`config.mk`:
```
export PLATFORM = ihp-sg13g2
export DESIGN_NAME = uart_cmd_ctrl_flat
export DESIGN_NICKNAME = d
export VERILOG_FILES = /design/src/rtl/uart_cmd_ctrl_pkg.sv /design/src/rtl/uart_cmd_ctrl_if.sv /design/src/rtl/uart_cmd_ctrl_rx_timeout_timer.sv /design/src/rtl/uart_cmd_ctrl.sv /design/src/flat_wrapper.sv
export SDC_FILE = /design/constraint.sdc
export NUM_CORES = 1
export LEC_CHECK = 0
export ABC_AREA = 1
export BUFFER_PORTS_ARGS = -buffer_cell sg13g2_buf_2
export CAP_MARGIN = 10
export CORE_ASPECT_RATIO = 0.75
export CORE_UTILIZATION = 45
export DETAILED_ROUTE_END_ITERATION = 16
export HOLD_SLACK_MARGIN = 0.02
export MAX_ROUTING_LAYER = Metal4
export PLACE_DENSITY = 0.66
export SLEW_MARGIN = 20
export SYNTH_ARGS = -nofsm -noshare
export SYNTH_HDL_FRONTEND = slang
export SYNTH_SLANG_ARGS = --single-unit
```
`constraint.sdc`:
```
create_clock -name clk_i -period 3.6 [get_ports clk_i]
set_clock_uncertainty 0.2 [all_clocks]
set_input_delay 0.54 -clock clk_i [delete_from_list [all_inputs] [get_ports clk_i]]
set_output_delay 0.54 -clock clk_i [all_outputs]
set_load 0.02 [all_outputs]
```
`src/rtl/uart_cmd_ctrl_pkg.sv`:
```
// Shared constants for the UART command/framing path.
// Holds the command bytes, the 2-bit frame state encodings, the error codes
// and the default UART bit period shared with the byte receiver.
package uart_cmd_ctrl_pkg;

  localparam int unsigned DEF_CLKS_PER_BIT = 10417;

  localparam logic [7:0] CMD_KEY  = 8'h4B;  // 'K'
  localparam logic [7:0] CMD_DATA = 8'h44;  // 'D'

  localparam logic [1:0] ST_IDLE     = 2'd0;
  localparam logic [1:0] ST_RX_KEY   = 2'd1;
  localparam logic [1:0] ST_RX_BLK   = 2'd2;
  localparam logic [1:0] ST_HOLD_BLK = 2'd3;

  localparam logic [1:0] ERR_UNKNOWN_CMD = 2'd1;
  localparam logic [1:0] ERR_TIMEOUT     = 2'd2;
  localparam logic [1:0] ERR_OVERRUN     = 2'd3;

  // Byte count value seen when the last payload byte arrives.
  localparam logic [4:0] KEY_LAST_IDX = 5'd31;
  localparam logic [4:0] BLK_LAST_IDX = 5'd15;

endpackage

```
`src/rtl/uart_cmd_ctrl_if.sv`:
```
// Bundle of the receiver-side byte stream and the AES-core-side outputs.
//   slave  : the command controller (consumes bytes, drives key/block/status)
//   master : the surrounding environment (receiver + AES core)
interface uart_cmd_ctrl_if;
  logic         rx_dv_i;      // byte valid pulse from the UART receiver
  logic [7:0]   rx_byte_i;    // received byte
  logic [255:0] key_o;        // last complete key, first byte in [255:248]
  logic         key_valid_o;  // one-cycle pulse when key_o updates
  logic [127:0] blk_o;        // last complete block, first byte in [127:120]
  logic         blk_valid_o;  // block available, held until accepted
  logic         blk_ready_i;  // AES core accepts the block
  logic         busy_o;       // controller not idle
  logic         err_o;        // one-cycle error pulse
  logic [1:0]   err_code_o;   // cause of the last error

  modport slave (
    input  rx_dv_i, rx_byte_i, blk_ready_i,
    output key_o, key_valid_o, blk_o, blk_valid_o, busy_o, err_o, err_code_o
  );

  modport master (
    output rx_dv_i, rx_byte_i, blk_ready_i,
    input  key_o, key_valid_o, blk_o, blk_valid_o, busy_o, err_o, err_code_o
  );
endinterface

```
`src/rtl/uart_cmd_ctrl_rx_timeout_timer.sv`:
```
// Inter-byte timeout timer.
//   clk_i, rst_i : clock and synchronous active-high reset
//   enable       : count while high; counter held at zero otherwise
//   reload       : restart the idle interval (a byte arrived)
//   expired      : combinational pulse in the cycle the counter sits at
//                  TIMEOUT_CLKS-1 with no reload
module rx_timeout_timer #(
  parameter int unsigned TIMEOUT_CLKS = 312510
) (
  input  logic clk_i,
  input  logic rst_i,
  input  logic enable,
  input  logic reload,
  output logic expired
);

  localparam int unsigned CW = (TIMEOUT_CLKS > 1) ? $clog2(TIMEOUT_CLKS) : 1;
  localparam logic [CW-1:0] LAST = CW'(TIMEOUT_CLKS - 1);

  logic [CW-1:0] cnt_q, cnt_d;

  assign expired = enable && !reload && (cnt_q == LAST);

  always_comb begin
    cnt_d = cnt_q + CW'(1);
    if (!enable || reload || expired) cnt_d = '0;
  end

  always_ff @(posedge clk_i) begin
    if (rst_i) cnt_q <= '0;
    else       cnt_q <= cnt_d;
  end

endmodule

```
`src/rtl/uart_cmd_ctrl.sv`:
```
// Command/framing controller between the UART byte receiver and the AES-256
// core. Decodes a one-byte command, assembles a 32-byte key or 16-byte block,
// pulses key_valid_o for keys, holds blocks under a valid/ready handshake and
// flags unknown commands, inter-byte timeouts and overruns.
//   clk_i, rst_i : clock and synchronous active-high reset
//   bus          : byte stream in, key/block/status out (slave modport)
module uart_cmd_ctrl
  import uart_cmd_ctrl_pkg::*;
#(
  parameter int unsigned CLKS_PER_BIT = DEF_CLKS_PER_BIT,
  parameter int unsigned TIMEOUT_CLKS = 30 * CLKS_PER_BIT
) (
  input  logic           clk_i,
  input  logic           rst_i,
  uart_cmd_ctrl_if.slave bus
);

  logic [1:0]   state_q, state_d;
  logic [4:0]   byte_cnt_q, byte_cnt_d;
  logic [255:0] sr_q, sr_d, sr_shift;
  logic [255:0] key_q, key_d;
  logic [127:0] blk_q, blk_d;
  logic         key_valid_q, key_valid_d;
  logic         blk_valid_q, blk_valid_d;
  logic         err_q, err_d;
  logic [1:0]   err_code_q, err_code_d;
  logic         rx_active, reload, expired, decode;

  assign rx_active = (state_q == ST_RX_KEY) || (state_q == ST_RX_BLK);
  assign reload    = rx_active && bus.rx_dv_i;

  rx_timeout_timer #(.TIMEOUT_CLKS(TIMEOUT_CLKS)) u_timer (
    .clk_i   (clk_i),
    .rst_i   (rst_i),
    .enable  (rx_active),
    .reload  (reload),
    .expired (expired)
  );

  always_comb begin
    state_d     = state_q;
    byte_cnt_d  = byte_cnt_q;
    sr_d        = sr_q;
    key_d       = key_q;
    blk_d       = blk_q;
    key_valid_d = 1'b0;
    blk_valid_d = blk_valid_q;
    err_d       = 1'b0;
    err_code_d  = err_code_q;
    decode      = 1'b0;
    sr_shift    = {sr_q[247:0], bus.rx_byte_i};

    case (state_q)
      ST_IDLE: decode = bus.rx_dv_i;
      ST_RX_KEY, ST_RX_BLK: begin
        // A byte in the expiry cycle wins over the timeout.
        if (bus.rx_dv_i) begin
          sr_d       = sr_shift;
          byte_cnt_d = byte_cnt_q + 5'd1;
          if (state_q == ST_RX_KEY && byte_cnt_q == KEY_LAST_IDX) begin
            key_d       = sr_shift;
            key_valid_d = 1'b1;
            state_d     = ST_IDLE;
          end else if (state_q == ST_RX_BLK && byte_cnt_q == BLK_LAST_IDX) begin
            blk_d       = sr_shift[127:0];
            blk_valid_d = 1'b1;
            state_d     = ST_HOLD_BLK;
          end
        end else if (expired) begin
          state_d    = ST_IDLE;
          err_d      = 1'b1;
          err_code_d = ERR_TIMEOUT;
        end
      end
      ST_HOLD_BLK: begin
        if (bus.blk_ready_i) begin
          // Handshake completes; a byte arriving now is a new command.
          blk_valid_d = 1'b0;
          state_d     = ST_IDLE;
          decode      = bus.rx_dv_i;
        end else if (bus.rx_dv_i) begin
          err_d      = 1'b1;
          err_code_d = ERR_OVERRUN;
        end
      end
      default: state_d = ST_IDLE;
    endcase

    if (decode) begin
      byte_cnt_d = '0;
      sr_d       = '0;
      if (bus.rx_byte_i == CMD_KEY) begin
        state_d = ST_RX_KEY;
      end else if (bus.rx_byte_i == CMD_DATA) begin
        state_d = ST_RX_BLK;
      end else begin
        state_d    = ST_IDLE;
        err_d      = 1'b1;
        err_code_d = ERR_UNKNOWN_CMD;
      end
    end
  end

  always_ff @(posedge clk_i) begin
    if (rst_i) begin
      state_q     <= ST_IDLE;
      byte_cnt_q  <= '0;
      sr_q        <= '0;
      key_q       <= '0;
      blk_q       <= '0;
      key_valid_q <= 1'b0;
      blk_valid_q <= 1'b0;
      err_q       <= 1'b0;
      err_code_q  <= '0;
    end else begin
      state_q     <= state_d;
      byte_cnt_q  <= byte_cnt_d;
      sr_q        <= sr_d;
      key_q       <= key_d;
      blk_q       <= blk_d;
      key_valid_q <= key_valid_d;
      blk_valid_q <= blk_valid_d;
      err_q       <= err_d;
      err_code_q  <= err_code_d;
    end
  end

  assign bus.key_o       = key_q;
  assign bus.key_valid_o = key_valid_q;
  assign bus.blk_o       = blk_q;
  assign bus.blk_valid_o = blk_valid_q;
  assign bus.busy_o      = (state_q != ST_IDLE);
  assign bus.err_o       = err_q;
  assign bus.err_code_o  = err_code_q;

endmodule
```
`src/flat_wrapper.sv`:
```
// flat-port wrapper written by rule: the top's interface ports become plain ports
module uart_cmd_ctrl_flat import uart_cmd_ctrl_pkg::*;
#(
  parameter int unsigned CLKS_PER_BIT = DEF_CLKS_PER_BIT,
  parameter int unsigned TIMEOUT_CLKS = 30 * CLKS_PER_BIT
)
  (clk_i, rst_i, bus_rx_dv_i, bus_rx_byte_i, bus_blk_ready_i, bus_key_o, bus_key_valid_o, bus_blk_o, bus_blk_valid_o, bus_busy_o, bus_err_o, bus_err_code_o);
  uart_cmd_ctrl_if bus_i ();
  input  logic clk_i;
  input  logic rst_i;
  input wire logic [$bits(bus_i.rx_dv_i)-1:0] bus_rx_dv_i;
  input wire logic [$bits(bus_i.rx_byte_i)-1:0] bus_rx_byte_i;
  input wire logic [$bits(bus_i.blk_ready_i)-1:0] bus_blk_ready_i;
  output wire logic [$bits(bus_i.key_o)-1:0] bus_key_o;
  output wire logic [$bits(bus_i.key_valid_o)-1:0] bus_key_valid_o;
  output wire logic [$bits(bus_i.blk_o)-1:0] bus_blk_o;
  output wire logic [$bits(bus_i.blk_valid_o)-1:0] bus_blk_valid_o;
  output wire logic [$bits(bus_i.busy_o)-1:0] bus_busy_o;
  output wire logic [$bits(bus_i.err_o)-1:0] bus_err_o;
  output wire logic [$bits(bus_i.err_code_o)-1:0] bus_err_code_o;
  assign bus_i.rx_dv_i = bus_rx_dv_i;
  assign bus_i.rx_byte_i = bus_rx_byte_i;
  assign bus_i.blk_ready_i = bus_blk_ready_i;
  assign bus_key_o = bus_i.key_o;
  assign bus_key_valid_o = bus_i.key_valid_o;
  assign bus_blk_o = bus_i.blk_o;
  assign bus_blk_valid_o = bus_i.blk_valid_o;
  assign bus_busy_o = bus_i.busy_o;
  assign bus_err_o = bus_i.err_o;
  assign bus_err_code_o = bus_i.err_code_o;
  uart_cmd_ctrl #(.CLKS_PER_BIT(CLKS_PER_BIT), .TIMEOUT_CLKS(TIMEOUT_CLKS)) u_core (.clk_i(clk_i), .rst_i(rst_i), .bus(bus_i));
endmodule
```
==> reports/metrics.cfg <==
[global_routing]
grt_pass1_vias = 22776
grt_max_degree = 17
grt_pass1_wl_microns = 160000
antenna_found_initial = 0
grt_usage = 0.137
grt-ovfl-total = 0

[detailed_routing]
num_vias = 21829
firstDrtPassIters = 5
post_drt_wl_per_cell_microns = 25.7
routed_wl_microns = 105000
avgViaCountPerCell = 5.33
route.detailed.drc = 0
drtAntennaViolNets = 0
drt_iter0_drc = 1010

[critical_path]
start_kind = flop
critPathMaxFanout = 8
path_buf_inv = 5
path_common_cell = nand2_1
cpMaxStageDelayCell = nor2_1
path_class = reg -> reg
cp_top_family = simple AND/OR/NAND/NOR gates
cp_data_arrival_time_ps = 2510
slowest_delay_ps = 530
worstPathRequired_ps = 3600
end_kind = flop
path_cells = nand2_1 -> nor2b_1 -> nand2_1 -> inv_1 -> nand2_1 -> nor2_1 -> buf_2 -> buf_2 -> buf_1 -> buf_1 -> o21ai_1 -> a21oi_1

[cells_and_area]
n_antenna_cell = 0
nets = 4098
finalNonFillerCells = 4098
syn_to_final_growth_pct = 29.1
nFillCells = 5735
drive_above_1_share = 0.132

[synthesis]
synth.distinct_cells = 21
netlist_area_sq_um = 49600
synthCells = 2815
yosysWarningCount = 1
seq_area_frac_synth = 0.655
syn_avg_cell_area_sq_um = 17.6
ys_ff_latch = 663

[sta]
tns_ps = 0
fanout_violations = 1
slew_violations = 0
rsz0062_at_grt = no
finalHoldViolCount = 0
fin_ws_ps = 1090
worst_slew_pin_slew_ps = 892
finalSetupViolations = 0
timing.hold.ws_ps = 89.2
max-slew-margin-rel = 0.644
min_period_ps = 2510
fmax_ghz = 0.398
post-route-period-util = 0.698

[clocking]
cts_tree = done
clock_path_buffers = 3
root_buffer = buf_16
clk_pin_slew_ps = 20
clock_latency_ps = 340
cts_buffers = 100
htree_levels = 4
clkSinkCount = 663
cts-resized-gates = 0
cts_setup_buffers = 0
ctsHoldBuffers = 0

[die]
start_util = 0.457
tap_cells = 0
ios = 402
fp.dieArea_sq_um = 135000
fp.dieW_microns = 418
row_count = 75
core_sq_um = 109000
die_h_microns = 323

[place]
dp.cells = 3984
gp_congestion = 0.606
port_buffers = 401
post-place-ws_ps = 997
dpl.hpwl_microns = 83000

[status]
violations = fanout limit
status = complete, but fails checks

[flow_run]
max_cap_violations = 0

[pwr]
powerDensity_nw_per_um2 = 275
leakagePower_nw = 3120
peakVddDrop_uv = 15000

[min_path]
hold_path_class = reg -> reg

-- metal layers --
layer | share of wire | up-vias | global-route usage | routed length, microns
Metal4 | 0.019 | 0 | 0.00242 | 1990
Metal1 | - | 11709 | - | -
Metal2 | 0.54 | 9877 | 0.245 | 57100
Metal3 | 0.44 | 243 | 0.159 | 46400
Metal5 | 0 | - | - | 0
-- final timing paths --
path / cells past startpoint / slack (ps) / startpoint / endpoint
max: 12 / 1090 / u_core.byte_cnt_q[0] / u_core.bus.key_o[242]
min: 2 / 90 / u_core.sr_q[240] / u_core.bus.key_o[248]
max reg2reg: 12 / 1090 / u_core.byte_cnt_q[0] / u_core.bus.key_o[242]
min reg2reg: 2 / 90 / u_core.sr_q[240] / u_core.bus.key_o[248]
-- placed cells by master (no fill, tap or decap) --
master	Yosys	routed
nand4_1	2	2
nor4_1	3	3
nand2b_1	2	2
and3_1	2	2
inv_1	287	288
nor3_1	33	33
o21ai_1	388	388
nor2b_1	7	7
buf_1	219	306
buf_2	0	417
nor2_1	36	36
nand2_2	4	4
nor3_2	3	3
buf_8	0	3
dfrbpq_1	663	663
tiehi	1	663
buf_16	0	113
nand3b_1	1	1
nor2b_2	1	1
xor2_1	1	1
a21oi_1	640	640
nand2_1	515	515
nor2_2	1	1
nand3_1	6	6
-- final cells by class --
class                      instances  area (sq um)  share of cell area
inverter                         287          1560              0.0244
clock buffer                     113          5130              0.0800
multi-input combinational       1645         14000               0.218
clock inverter                     1          5.44           0.0000850
sequential                       663         32500               0.507
timing repair buffer             726          6070              0.0949
tie                              663          4810              0.0751
-- worst min-delay path, stage by stage, from the launching register on --
cell      delay, ps
dfrbpq_1        170
inv_1            30
a21oi_1          50
-- cells in the mapped netlist --
cell type | number | area [sq um]
nor3_2 | 3 | 49.0
nand2_1 | 515 | 3740
nand2b_1 | 2 | 18.1
nand4_1 | 2 | 21.8
nand3_1 | 6 | 54.4
and3_1 | 2 | 25.4
nand2_2 | 4 | 43.5
buf_1 | 219 | 1590
o21ai_1 | 388 | 3520
nor3_1 | 33 | 299
nor2_2 | 1 | 10.9
nor4_1 | 3 | 32.7
nor2b_1 | 7 | 63.5
nor2b_2 | 1 | 12.7
dfrbpq_1 | 663 | 32500
tiehi | 1 | 7.26
a21oi_1 | 640 | 5810
nand3b_1 | 1 | 12.7
nor2_1 | 36 | 261
xor2_1 | 1 | 14.5
inv_1 | 287 | 1560
-- registers in the layout, indices dropped and copies added, names as in the netlist --
register	cells
u_core.state_q	2
u_core.bus.key_valid_o	1
u_core.bus.err_code_o	2
u_core.sr_q	248
u_core.bus.blk_valid_o	1
u_core.u_timer.cnt_q	19
u_core.byte_cnt_q	5
u_core.bus.err_o	1
u_core.bus.key_o	256
u_core.bus.blk_o	128
-- stage by stage --
stage | utilization | total power, mW | area (sq um)
floorplan | - | 10.6 | 54400
global placement | 0.543 | 10.9 | 58900
detailed placement | 0.543 | 10.9 | 58900
CTS | 0.590 | 17.6 | 64000
global route | 0.590 | 18.0 | 64000
finish | 0.590 | 17.6 | 64000
-- kinds of logic (layout without fill, tap and decap cells) --
group	Yosys count	after routing	share of synthesized area
xor+xnor	1	1	0.000293
compound gates	1028	1028	0.188
flops	663	663	0.655
other cells	1	663	0.000146
simple gates	616	616	0.0936
buf+inv	506	1127	0.0635
-- report_power, final --
part           switching, mW  internal, mW  total (mW)
sequential            0.0174          10.0        10.0
clock                   2.23          4.55        6.78
combinational          0.604         0.165       0.769
Power figures use the tool's default switching activity.
